--- config.mk ---
export PLATFORM = ihp-sg13g2
export DESIGN_NAME = n_bit_factorial_seq_flat
export DESIGN_NICKNAME = d
export VERILOG_FILES = /design/src/rtl/n_bit_factorial_seq_if.sv /design/src/rtl/n_bit_factorial_seq.sv /design/src/flat_wrapper.sv
export SDC_FILE = /design/constraint.sdc
export NUM_CORES = 1
export LEC_CHECK = 0
export ABC_CLOCK_PERIOD_IN_PS = 4900
export BUFFER_PORTS_ARGS = -buffer_cell sg13g2_buf_2
export CAP_MARGIN = 20
export CORE_ASPECT_RATIO = 1.4
export CORE_MARGIN = 20
export CORE_UTILIZATION = 69
export DETAILED_ROUTE_END_ITERATION = 6
export PLACE_DENSITY_LB_ADDON = 0.15
export RECOVER_POWER = 50
export SLEW_MARGIN = 40
export SYNTH_ARGS = -nofsm -noshare
export SYNTH_HDL_FRONTEND = slang
export SYNTH_SLANG_ARGS = --single-unit
--- constraint.sdc ---
create_clock -name clk -period 4.9 [get_ports clk]
set_input_delay 0.49 -clock clk [delete_from_list [all_inputs] [get_ports clk]]
set_output_delay 0.49 -clock clk [all_outputs]
set_load 0.005 [all_outputs]
--- src/rtl/n_bit_factorial_seq_if.sv ---
// Start/done handshake bundle for the sequential factorial engine.
// The requester drives Start/Number; the engine returns status and result.
interface n_bit_factorial_seq_if #(
  parameter int N = 4,
  parameter int W = 10 * N
);
  logic         Start;
  logic [N-1:0] Number;
  logic         Busy;
  logic         Done;
  logic [W-1:0] Factorial;
  logic         Overflow;

  modport master (
    output Start,
    output Number,
    input  Busy,
    input  Done,
    input  Factorial,
    input  Overflow
  );

  modport slave (
    input  Start,
    input  Number,
    output Busy,
    output Done,
    output Factorial,
    output Overflow
  );
endinterface

--- src/rtl/n_bit_factorial_seq.sv ---
// Multi-cycle factorial engine: one shared W x N multiply per cycle, counting
// the operand down to 1, with a sticky overflow flag for truncated results.
module n_bit_factorial_seq #(
  parameter int N = 4,
  parameter int W = 10 * N
) (
  input  logic                 clk,
  input  logic                 rst_n,
  n_bit_factorial_seq_if.slave fac
);

  typedef enum logic [1:0] {
    IDLE,
    MULT,
    DONE
  } state_t;

  localparam logic [N-1:0] CNT_ONE = N'(1);
  localparam logic [W-1:0] ACC_ONE = W'(1);

  state_t         state_q, state_d;
  logic [N-1:0]   cnt_q, cnt_d;
  logic [W-1:0]   acc_q, acc_d;
  logic           ovf_q, ovf_d;
  logic [W-1:0]   fact_q, fact_d;
  logic           oflow_q, oflow_d;
  logic [W+N-1:0] prod;

  always_comb begin
    prod    = {{N{1'b0}}, acc_q} * {{W{1'b0}}, cnt_q};
    state_d = state_q;
    cnt_d   = cnt_q;
    acc_d   = acc_q;
    ovf_d   = ovf_q;
    fact_d  = fact_q;
    oflow_d = oflow_q;
    unique case (state_q)
      IDLE: begin
        if (fac.Start) begin
          cnt_d   = fac.Number;
          acc_d   = ACC_ONE;
          ovf_d   = 1'b0;
          state_d = MULT;
        end
      end
      MULT: begin
        if (cnt_q > CNT_ONE) begin
          acc_d = prod[W-1:0];
          // Any bit spilling above W means the true result no longer fits.
          ovf_d = ovf_q | (|prod[W+N-1:W]);
          cnt_d = cnt_q - CNT_ONE;
        end else begin
          fact_d  = acc_q;
          oflow_d = ovf_q;
          state_d = DONE;
        end
      end
      DONE:    state_d = IDLE;
      default: state_d = IDLE;
    endcase
  end

  always_ff @(posedge clk or negedge rst_n) begin
    if (!rst_n) begin
      state_q <= IDLE;
      cnt_q   <= '0;
      acc_q   <= '0;
      ovf_q   <= 1'b0;
      fact_q  <= '0;
      oflow_q <= 1'b0;
    end else begin
      state_q <= state_d;
      cnt_q   <= cnt_d;
      acc_q   <= acc_d;
      ovf_q   <= ovf_d;
      fact_q  <= fact_d;
      oflow_q <= oflow_d;
    end
  end

  assign fac.Busy      = (state_q != IDLE);
  assign fac.Done      = (state_q == DONE);
  assign fac.Factorial = fact_q;
  assign fac.Overflow  = oflow_q;

endmodule
--- src/flat_wrapper.sv ---
// flat-port wrapper written by rule: the top's interface ports become plain ports
module n_bit_factorial_seq_flat 
#(
  parameter int N = 4,
  parameter int W = 10 * N
)
  (clk, rst_n, fac_Start, fac_Number, fac_Busy, fac_Done, fac_Factorial, fac_Overflow);
  n_bit_factorial_seq_if #(.N(N), .W(W)) fac_i ();
  input  logic clk;
  input  logic rst_n;
  input wire logic [$bits(fac_i.Start)-1:0] fac_Start;
  input wire logic [$bits(fac_i.Number)-1:0] fac_Number;
  output wire logic [$bits(fac_i.Busy)-1:0] fac_Busy;
  output wire logic [$bits(fac_i.Done)-1:0] fac_Done;
  output wire logic [$bits(fac_i.Factorial)-1:0] fac_Factorial;
  output wire logic [$bits(fac_i.Overflow)-1:0] fac_Overflow;
  assign fac_i.Start = fac_Start;
  assign fac_i.Number = fac_Number;
  assign fac_Busy = fac_i.Busy;
  assign fac_Done = fac_i.Done;
  assign fac_Factorial = fac_i.Factorial;
  assign fac_Overflow = fac_i.Overflow;
  n_bit_factorial_seq #(.N(N), .W(W)) u_core (.clk(clk), .rst_n(rst_n), .fac(fac_i));
endmodule
### Word level (Yosys, flattened, before mapping)

Index checks and enable logic that the tools add are counted.

* flip-flop bits (word level): 88
* bits of input ports: 7
* output and inout port bits: 43
* logic and storage cells: 35

* add/subtract/negate cells: 1
* multipliers: 1
* order comparisons: 1
* equal/unequal tests: 5
* multiplexer cells: 12
* bitwise operators: 2
* reduce and logical (&&, ||, !) cells: 7

Operators with widths (count)
* 40-bit two-way mux: 2
* 40-bit case mux with 2 select lines: 1
* 40-bit by 4-bit multiplier with 44-bit output: 1
* 4-bit two-way mux: 2
* 4-bit case mux with 2 select lines: 1
* 4-bit by 1-bit > comparator with 1-bit output, second input constant: 1
* 2-bit two-way mux: 2
* 2-bit inequality test, second input constant: 2
* 2-bit case mux with 2 select lines: 1
* 2-bit AND reduction: 2
* 2-bit nonzero test: 2
* 4-bit OR reduction: 1
* 4-bit by 1-bit subtractor with 4-bit output, second input constant: 1
* 3-bit AND reduction: 1
* 2-bit by 1-bit equality test with 1-bit output, second input constant: 1
* 2-bit equality test, second input constant: 1
* 2-bit zero test: 1
* 1-bit two-way mux: 2
* 2-bit by 1-bit inequality test with 1-bit output, second input constant: 1
* 1-bit case mux with 2 select lines: 1
* 1-bit inverter: 1
* 1-bit bitwise OR: 1

### Depth between registers and ports, before layout

Gate-level depths: netlist of the first run.

* word-level depth: 5
* mapped depth: 23
* depth with buffers taken out: 18

### Worst setup path after synthesis of the first run

No wires, ideal clock.

* kind: reg2reg
* start point: register u_core.cnt_q[1]
* end point: register u_core.ovf_q
* setup time: 132 ps
* arrival: 2561 ps
* required time: 4768 ps
* path slack: 2208 ps
* stages on the path, launching flop included: 21
* buffers on the path: 2
* period minus slack after synthesis: 2692 ps
* cell sequence: dfrbpq_1 buf_8 buf_8 nand4_1 a21oi_1 xnor2_1 xnor2_1 xnor2_1 nor4_1 o21ai_1 o21ai_1 nor2_1 or4_1 nand2b_1 a21oi_1 o21ai_1 o21ai_1 a21oi_1 mux2_1 nor4_1 a22oi_1

* longest elaborated chain between the ends: 5
* elaborated cells between the ends (all ways): 8
* those cells by class: mul (1); order compare (1); eq/ne (1); mux (2); bitwise (1); reduce/logical (2)

Ends and longest elaborated chain
* start, declared: line n_bit_factorial_seq.sv:22 `logic [N-1:0] cnt_q, cnt_d;`
* start signal, assigned: line n_bit_factorial_seq.sv:73 `cnt_q <= cnt_d;`
* 40-bit by 4-bit multiplier with 44-bit output: line n_bit_factorial_seq.sv:30 `prod = {{N{1'b0}}, acc_q} * {{W{1'b0}}, cnt_q};`
* 4-bit OR reduction: line n_bit_factorial_seq.sv:50 `ovf_d = ovf_q | (|prod[W+N-1:W]);`
* 1-bit bitwise OR: line n_bit_factorial_seq.sv:50
* 1-bit two-way mux: line n_bit_factorial_seq.sv:47 `if (cnt_q > CNT_ONE) begin`
* 1-bit case mux with 2 select lines: line n_bit_factorial_seq.sv:37 `unique case (state_q)`
* end signal, assigned: line n_bit_factorial_seq.sv:75 `ovf_q <= ovf_d;`
* end, declared: line n_bit_factorial_seq.sv:24 `logic ovf_q, ovf_d;`

Parallel ways exist; a longest one is shown, timed or not. The select of a mux whose other input is x is not followed.
A chain may end at the register's enable or synchronous reset.

### Worst setup path after layout of the first run

* start point: register u_core.cnt_q[1]
* end point: register u_core.acc_q[39]

* longest elaborated chain between the ends: 3
* elaborated cells between the ends (all ways): 6
* those cells by class: mul (1); order compare (1); eq/ne (1); mux (2); reduce/logical (1)

Ends and longest elaborated chain
* 40-bit by 4-bit multiplier with 44-bit output / 4-bit by 1-bit > comparator with 1-bit output (equally long branches): line n_bit_factorial_seq.sv:30, n_bit_factorial_seq.sv:47
* 40-bit two-way mux / 2-bit by 1-bit inequality test with 1-bit output (equally long branches)
* 40-bit case mux with 2 select lines / 3-bit AND reduction (equally long branches)
* end signal, assigned: line n_bit_factorial_seq.sv:67 `acc_q <= '0;`
* end signal, assigned: line n_bit_factorial_seq.sv:74 `acc_q <= acc_d;`
* end, declared: line n_bit_factorial_seq.sv:23 `logic [W-1:0] acc_q, acc_d;`

Parallel ways exist; a longest one is shown, timed or not. The select of a mux whose other input is x is not followed.

==> PnR_summary.wiki, run 1 <==
{| class="wikitable"
! Metric !! Value
|-
| Run status || complete, but fails checks
|-
| Violations in the final reports || max-fanout violations
|-
| Fin Clk Skew || 0.0107 ns
|-
| Longest individual stage delay on the worst path || 0.29 ns
|-
| Startpoint of the tightest hold check path || u_core.fac.Factorial[0]
|-
| Clock share of power || 0.174
|-
| WP data required || 5.07 ns
|-
| Overflow left after global routing || 0
|-
| Post-Syn Nets || 1403
|-
| Nature of the critical path endpoint || flop
|-
| Launch point of the worst reg-to-reg path || u_core.cnt_q[1]
|-
| Detail Placement HPWL || 26.8 mm
|-
| Total Neg Setup Slack || 0 ns
|-
| Total Power Consumption || 4230 uW
|-
| Total of buffers placed on input and output ports || 49
|-
| Residual antenna-violating net count after detailed routing || 0
|-
| Total clock buffers created by CTS || 17
|-
| Final Hold Slack || 0.294 ns
|-
| Worst path cell trace || buf_1 -> buf_1 -> buf_1 -> buf_1 -> a22oi_1 -> o21ai_1 -> xnor2_1 -> xnor2_1 -> nand3_1 -> o21ai_1 -> nand4_1 -> a221oi_1 -> o21ai_1 -> a221oi_1 -> o21ai_1 -> o21ai_1 -> a21oi_2 -> o21ai_1 -> a22oi_1 -> or2_1 -> xnor2_1 -> o21ai_1
|-
| Pin count of the biggest net entering global routing || 17
|-
| Worst-case reg-to-reg path depth || 22
|-
| Post-layout minimum cycle time || 3.56 ns
|-
| Achievable Freq || 281 MHz
|-
| Layout net count || 1467
|-
| Largest delay share family, worst path || compound AO/OA/AOI/OAI gates
|-
| Number of placement rows || 49
|-
| P&R area growth vs syn || 4.04%
|-
| Terminus of the critical flop-to-flop path || u_core.acc_q[39]
|-
| Arrival time of data at the critical path endpoint || 3.74 ns
|-
| Fraction of power spent switching nets || 0.383
|-
| I/O pin total || 50
|-
| Worst slack at placement || 1.38 ns
|-
| Antenna cells || 0
|-
| DRT iter0 DRCs || 745
|-
| Wire length per cell after detailed routing || 23.0 um
|-
| Die outline area || 40200 sq um
|-
| Total internal power || 2610 uW
|-
| Final weighted congestion in routability-driven placement || 0.514
|-
| Lkg Pwr || 0.496 uW
|-
| Cell Area, Synth || 17700 sq um
|-
| Count of mapped cells out of synthesis || 1396
|-
| Final setup margin || 1.34 ns
|-
| Hold Vio Cnt, Final || 0
|-
| Y dimension of the die || 229 um
|-
| Power density over the cells || 230 nW/um^2
|-
| Clock tree from TritonCTS || built
|-
| Biggest area consumer among synthesized cells || sg13g2_dfrbpq_1
|-
| Power share of the combinational group || 0.469
|-
| Max capacitance violation total || 0
|-
| CP bufs+invs || 4
|-
| Sequential share of power || 0.358
|-
| Utilization of the core after routing || 0.736
|-
| Via count of the first global-routing pass || 8877
|-
| Vias per cell || 6.50
|-
| Final-report setup violation count || 0
|-
| Total number of vias || 9529
|-
| Count of final max-slew check failures || 0
|-
| Clk pin slew, worst setup/hold paths || 0.03 ns
|-
| Worst supply voltage drop on vdd || 4.99 mV
|-
| Headroom to the max-slew limit || 0.854
|-
| Worst Hold Path EP || u_core.fac.Factorial[0]
|-
| Number of cells traversed by the worst hold path || 2
|-
| Slew at the pin closest to its max-slew limit || 0.365 ns
|-
| Post-cts resize count || 0
|-
| Post-Route WL || 33.7 mm
|-
| Largest fanout of any net on the critical path || 8
|-
| Number of setup buffers added after CTS || 0
|-
| Sequential cell area || 4310 sq um
|-
| Master of the slowest instance on the critical path || sg13g2_a221oi_1
|-
| Flip-flop cell with the highest count after synthesis || sg13g2_dfrbpq_1
|-
| Synth cell types || 33
|-
| Number of max-fanout violations in the final report || 1
|-
| Initial core utilization || 0.708
|-
| P_sw || 1620 uW
|-
| Clock tree buffer depth || 2
|-
| Fraction of final layout cells with drive strength greater than 1 || 0.0205
|-
| Share of the cycle needed by the critical path after routing || 0.727
|-
| Start-to-end type of the worst setup path || reg -> reg
|-
| Setup slack of the worst register-to-register path || 1.34 ns
|-
| Number of tapcells || 0
|-
| Detailed Routing Iterations Pass 1 || 5
|-
| Class of the worst hold path || reg -> reg
|-
| First-pass GRT wire length || 54.9 mm
|-
| Synthesized area per cell || 12.7 sq um
|-
| Area share of the leading cell type in the synthesized netlist || 0.244
|-
| Post-synth top cells || sg13g2_nand2_1 (238), sg13g2_xnor2_1 (175), sg13g2_o21ai_1 (166)
|-
| DRC violations left || 0
|-
| X dimension of the die || 175 um
|-
| Synth area leaders || sg13g2_dfrbpq_1 (24%), sg13g2_xnor2_1 (14%), sg13g2_nand2_1 (9.8%)
|-
| Core Region || 25000 sq um
|-
| Sequential element share of the synthesized area || 0.244
|-
| Global routing usage summed across all routing layers || 0.115
|-
| Antenna violations before repair || 0
|-
| Total clock sinks || 88
|-
| Startpoint type of the worst setup path || flop
|-
| Filler Cells Inserted || 1285
|-
| Top-count cell post-synth || sg13g2_nand2_1
|-
| Area used by multi-input combinational logic || 12000 sq um
|-
| Cell at the root of the clock tree || sg13g2_buf_8
|-
| Yosys warnings || 1
|-
| Clock latency of the later-clocked register in the worst-skew pair || 0.30 ns
|-
| Setup repair after global routing missed its margin || no
|-
| Number of synthesized register bits || 88
|-
| Hold buffer count at cts || 0
|-
| Critical path's most frequent cell || sg13g2_o21ai_1
|-
| Deepest level of the CTS H-tree || 4
|}
[stage by stage]
stage / instance area, sq um / std cells
2_1_floorplan: 17700 / 1396
3_3_place_gp: 17700 / 1441
3_5_place_dp: 17700 / 1441
4_1_cts: 18500 / 1466
5_1_grt: 18400 / 1466
6_report: 18400 / 1466
[worst max path at each step]
stage | startpoint | to | slack [ns] | cells past startpoint
after floorplan | u_core.cnt_q[1] | u_core.ovf_q | 2.21 | 20
after global placement | u_core.cnt_q[1] | u_core.acc_q[39] | 1.47 | 22
after detailed placement | u_core.cnt_q[1] | u_core.acc_q[39] | 1.38 | 22
after CTS | u_core.cnt_q[1] | u_core.acc_q[39] | 1.35 | 22
after global routing | u_core.cnt_q[1] | u_core.acc_q[39] | 0.97 | 22
final | u_core.cnt_q[1] | u_core.acc_q[39] | 1.34 | 22
[cells by family after synthesis]
group                     share of synthesized area
buffers and inverters                        0.0780
DFF                                           0.244
and+or+nand+nor                               0.273
xor gates and xnor gates                      0.180
muxes                                        0.0431
AOI/OAI and AO/OA                             0.182
[worst register-to-register path, stage delays in order, from the launching register on]
cell and delay, ns:
sg13g2_dfrbpq_1 0.23, sg13g2_buf_1 0.14, sg13g2_buf_1 0.18, sg13g2_buf_1 0.20
sg13g2_buf_1 0.19, sg13g2_a22oi_1 0.10, sg13g2_o21ai_1 0.26, sg13g2_xnor2_1 0.16
sg13g2_xnor2_1 0.23, sg13g2_nand3_1 0.13, sg13g2_o21ai_1 0.08, sg13g2_nand4_1 0.14
sg13g2_a221oi_1 0.11, sg13g2_o21ai_1 0.07, sg13g2_a221oi_1 0.29, sg13g2_o21ai_1 0.20
sg13g2_o21ai_1 0.14, sg13g2_a21oi_2 0.10, sg13g2_o21ai_1 0.11, sg13g2_a22oi_1 0.09
sg13g2_or2_1 0.14, sg13g2_xnor2_1 0.10, sg13g2_o21ai_1 0.08
[power by group through the flow]
stage	Sequential [uW]	Clock (uW)	Combinational, uW
2_1_floorplan	1410	0	1700
3_3_place_gp	1520	0	1930
3_5_place_dp	1520	0	1970
4_1_cts	1510	742	1990
5_1_grt	1540	771	2190
6_report	1510	733	1980
[cell usage in the layout, fill, tap and decap left out]
master,instances
sg13g2_a21o_1,28
sg13g2_a21oi_1,72
sg13g2_a21oi_2,5
sg13g2_a221oi_1,15
sg13g2_a22oi_1,38
sg13g2_and2_1,41
sg13g2_and3_1,4
sg13g2_and3_2,1
sg13g2_and4_1,3
sg13g2_buf_1,149
sg13g2_buf_16,16
sg13g2_buf_2,5
sg13g2_buf_8,1
sg13g2_dfrbpq_1,88
sg13g2_inv_1,40
sg13g2_mux2_1,42
sg13g2_nand2_1,238
sg13g2_nand2_2,2
sg13g2_nand2b_1,42
sg13g2_nand3_1,48
sg13g2_nand3b_1,5
sg13g2_nand4_1,27
sg13g2_nor2_1,84
sg13g2_nor2b_1,37
sg13g2_nor3_1,12
sg13g2_nor4_1,5
sg13g2_o21ai_1,166
sg13g2_or2_1,29
sg13g2_or3_1,3
sg13g2_or4_1,1
sg13g2_xnor2_1,175
sg13g2_xor2_1,44
[sequential cells by signal, indices dropped and copies added (netlist names)]
register / cells
u_core.acc_q: 40
u_core.cnt_q: 4
u_core.fac.Factorial: 40
u_core.fac.Overflow: 1
u_core.ovf_q: 1
u_core.state_q: 2
[routing by layer]
metal / wire length [um] / share of wire / track usage
Metal5: 13 / 0.00039 / 0
Metal3: 13000 / 0.39 / 0.153
Metal4: 2160 / 0.064 / 0.00446
Metal2: 18500 / 0.55 / 0.325
[cell type report]
class / count / area share
multi-input cells: 1167 / 0.652
flip-flops and latches: 88 / 0.234
repair buffers: 154 / 0.0613
clock buffers: 17 / 0.0407
inverters: 32 / 0.00947
clock inverters: 8 / 0.00237
No activity file was read; power rests on OpenSTA's default activity.
==> run 2: changes to the inputs <==
Settings changed: ABC_CLOCK_PERIOD_IN_PS 4900 to 3400, CORE_UTILIZATION 69 to 64.
Clock period 4.9 ns to 3.4 ns, I/O delays scaled along.
==> run 2 against run 1 <==
  * The run still ends with max-fanout violations unresolved
  * Clock skew shrank 0.0023 ns
  * Cell area grew 2.2%
  * Routed wire length is 4.7% higher
  * Core utilization shrank 4.1 points
  * Clock-buffer cell count unchanged
  * First-iteration DRC count fell by 16%
  * Worst setup slack got worse by 1.1 ns
  * Die area grew 6.2%
  * Total power is 47% higher
  * Sequential share of layout area fell by 0.50 points
  * Non-clock buffer count rose by 44
  * Register-to-register slack lost 1.1 ns
==> PnR_summary.wiki, run 2 (synthesis results as in run 1) <==
{| class="wikitable"
! Metric !! Value
|-
| Violations in the final reports || max-fanout violations
|-
| Deepest level of the CTS H-tree || 4 (unchanged)
|-
| Pin count of the biggest net entering global routing || 17 (unchanged)
|-
| Worst supply voltage drop on vdd || 7.69 mV (+54%)
|-
| DRT iter0 DRCs || 623 (-16%)
|-
| Clock latency of the later-clocked register in the worst-skew pair || 0.30 ns (about the same)
|-
| Number of tapcells || 0 (unchanged)
|-
| Number of max-fanout violations in the final report || 1 (unchanged)
|-
| Final Hold Slack || 0.246 ns (-0.0480 ns)
|-
| Power share of the combinational group || 0.476 (+0.007)
|-
| X dimension of the die || 180 um (+3.0%)
|-
| Largest fanout of any net on the critical path || 8 (unchanged)
|-
| P&R area growth vs syn || 6.33%
|-
| Sequential share of power || 0.353 (-0.005)
|-
| Power density over the cells || 331 nW/um^2 (+44%)
|-
| Clock share of power || 0.171 (-0.003)
|-
| WP data required || 3.57 ns (-1.50 ns)
|-
| Count of final max-slew check failures || 0 (unchanged)
|-
| Core Region || 27000 sq um (+8.2%)
|-
| Via count of the first global-routing pass || 9045 (+1.9%)
|-
| Nature of the critical path endpoint || flop
|-
| I/O pin total || 50 (unchanged)
|-
| Class of the worst hold path || in -> reg
|-
| Wire length per cell after detailed routing || 23.4 um (+1.7%)
|-
| First-pass GRT wire length || 56.4 mm (+2.7%)
|-
| Detailed Routing Iterations Pass 1 || 5 (unchanged)
|-
| Fraction of power spent switching nets || 0.382 (-0.000814)
|-
| Headroom to the max-slew limit || 0.864 (+0.0101)
|-
| Die outline area || 42700 sq um (+6.2%)
|-
| Leading cell type in the layout, fill and taps excluded || sg13g2_nand2_1
|-
| Vias per cell || 6.47 (-0.50%)
|-
| Post-layout minimum cycle time || 3.20 ns (-0.369 ns)
|-
| Number of placement rows || 51 (+4.1%)
|-
| Top library cells by usage in the layout, fill and taps aside || sg13g2_nand2_1 (238), sg13g2_xnor2_1 (175), sg13g2_buf_1 (174)
|-
| Start-to-end type of the worst setup path || reg -> reg
|-
| Final-report setup violation count || 0 (unchanged)
|-
| Share of the cycle needed by the critical path after routing || 0.940 (+0.212)
|-
| Antenna violations before repair || 0 (unchanged)
|-
| Arrival time of data at the critical path endpoint || 3.36 ns (-0.38 ns)
|-
| Run status || complete, but fails checks
|-
| Global routing usage summed across all routing layers || 0.110 (-0.00462)
|-
| Total clock buffers created by CTS || 17 (unchanged)
|-
| Final weighted congestion in routability-driven placement || 0.505 (-1.6%)
|-
| Area used by multi-input combinational logic || 12000 sq um (+0.14%)
|-
| Total Power Consumption || 6220 uW (+47%)
|-
| Sequential cell area || 4310 sq um (unchanged)
|-
| Achievable Freq || 313 MHz (+12%)
|-
| Clock tree from TritonCTS || built
|-
| Residual antenna-violating net count after detailed routing || 0 (unchanged)
|-
| Fraction of final layout cells with drive strength greater than 1 || 0.0344 (+0.0140)
|-
| Total number of vias || 9766 (+2.5%)
|-
| Setup repair after global routing missed its margin || yes
|-
| Total of buffers placed on input and output ports || 49 (unchanged)
|-
| Clock tree buffer depth || 2 (unchanged)
|-
| Post-Route WL || 35.3 mm (+4.7%)
|-
| Slew at the pin closest to its max-slew limit || 0.340 ns (-0.0254 ns)
|-
| Cell at the root of the clock tree || sg13g2_buf_8
|-
| Startpoint type of the worst setup path || flop
|-
| Layout net count || 1511 (+3.0%)
|-
| Filler Cells Inserted || 1414 (+10%)
|-
| Y dimension of the die || 237 um (+3.2%)
|-
| Detail Placement HPWL || 27.8 mm (+4.0%)
|-
| Lkg Pwr || 0.606 uW (+22%)
|-
| Antenna cells || 0 (unchanged)
|-
| Fin Clk Skew || 0.00844 ns (-0.00226 ns)
|-
| Overflow left after global routing || 0 (unchanged)
|-
| Initial core utilization || 0.654 (-0.0534)
|-
| Total Neg Setup Slack || 0 ns (unchanged)
|-
| Total internal power || 3840 uW (+47%)
|-
| Total clock sinks || 88 (unchanged)
|-
| Clk pin slew, worst setup/hold paths || 0.03 ns (about the same)
|-
| Max capacitance violation total || 0 (unchanged)
|-
| Hold Vio Cnt, Final || 0 (unchanged)
|-
| DRC violations left || 0 (unchanged)
|-
| P_sw || 2380 uW (+47%)
|}
## run 2: worst paths after layout
kind	startpoint	end	slack, ns	cells after the start
worst max-delay path	u_core.cnt_q[1]	u_core.acc_q[39]	0.20	22
worst min-delay path	fac_Number[3]	u_core.cnt_q[3]	0.25	3
worst max register to register	u_core.cnt_q[1]	u_core.acc_q[39]	0.20	22
worst min register to register	u_core.fac.Factorial[0]	u_core.fac.Factorial[0]	0.29	2
max in group asynchronous	rst_n	u_core.fac.Factorial[24]	2.10	5
min in group asynchronous	rst_n	u_core.acc_q[8]	0.32	1
## run 2: critical path, cell delays in order, from the launching register on
cell and delay, ns:
sg13g2_dfrbpq_1 0.24, sg13g2_buf_2 0.17, sg13g2_buf_1 0.15, sg13g2_buf_1 0.15
sg13g2_a22oi_1 0.08, sg13g2_o21ai_1 0.18, sg13g2_xnor2_1 0.14, sg13g2_xor2_1 0.17
sg13g2_buf_2 0.12, sg13g2_nor2b_1 0.15, sg13g2_a21oi_1 0.09, sg13g2_a21oi_1 0.12
sg13g2_o21ai_1 0.11, sg13g2_a221oi_1 0.15, sg13g2_buf_2 0.12, sg13g2_o21ai_1 0.10
sg13g2_o21ai_1 0.13, sg13g2_a21oi_2 0.10, sg13g2_o21ai_1 0.14, sg13g2_a22oi_1 0.10
sg13g2_or2_1 0.15, sg13g2_xnor2_1 0.10, sg13g2_o21ai_1 0.08
## run 2: power groups by stage
| stage | combinational (uW) | sequential (uW) | clock [uW] |
|---|---|---|---|
| 3_3_place_gp | 2870 | 2200 | 0 |
| 5_1_grt | 3280 | 2240 | 1120 |
| 6_report | 2960 | 2190 | 1070 |
| 3_5_place_dp | 2910 | 2210 | 0 |
| 2_1_floorplan | 2450 | 2030 | 0 |
| 4_1_cts | 2940 | 2200 | 1080 |
## run 2: per-layer routing
metal | vias up | global-route usage | routed length [um]
Metal5 | - | 0 | 0
Metal4 | 0 | 0.00571 | 2590
Metal3 | 413 | 0.147 | 13300
Metal2 | 4370 | 0.312 | 19400
Metal1 | 4983 | - | -
## run 2: layout make-up
class	instances	share of cell area
multi-input combinational	1167	0.639
clock buffer	17	0.0399
sequential	88	0.229
inverter	32	0.00927
timing repair buffer	198	0.0806
clock inverter	8	0.00232
## run 2: through the flow
stage	setup slack (ns)	cells	util	cell area [sq um]
finish	0.204	1510	0.696	18800
global route	-0.0916	1510	0.696	18800
CTS	0.149	1486	0.691	18700
detailed placement	0.177	1461	0.662	17900
global placement	0.240	1461	0.662	17900
floorplan	0.708	1396	-	17700
## run 2: what timing repair did
action	4_1_cts	5_1_grt
setup buffers	0	24
endpoints found under the setup margin	0	5
hold buffers	0	0
gates resized for setup	0	6
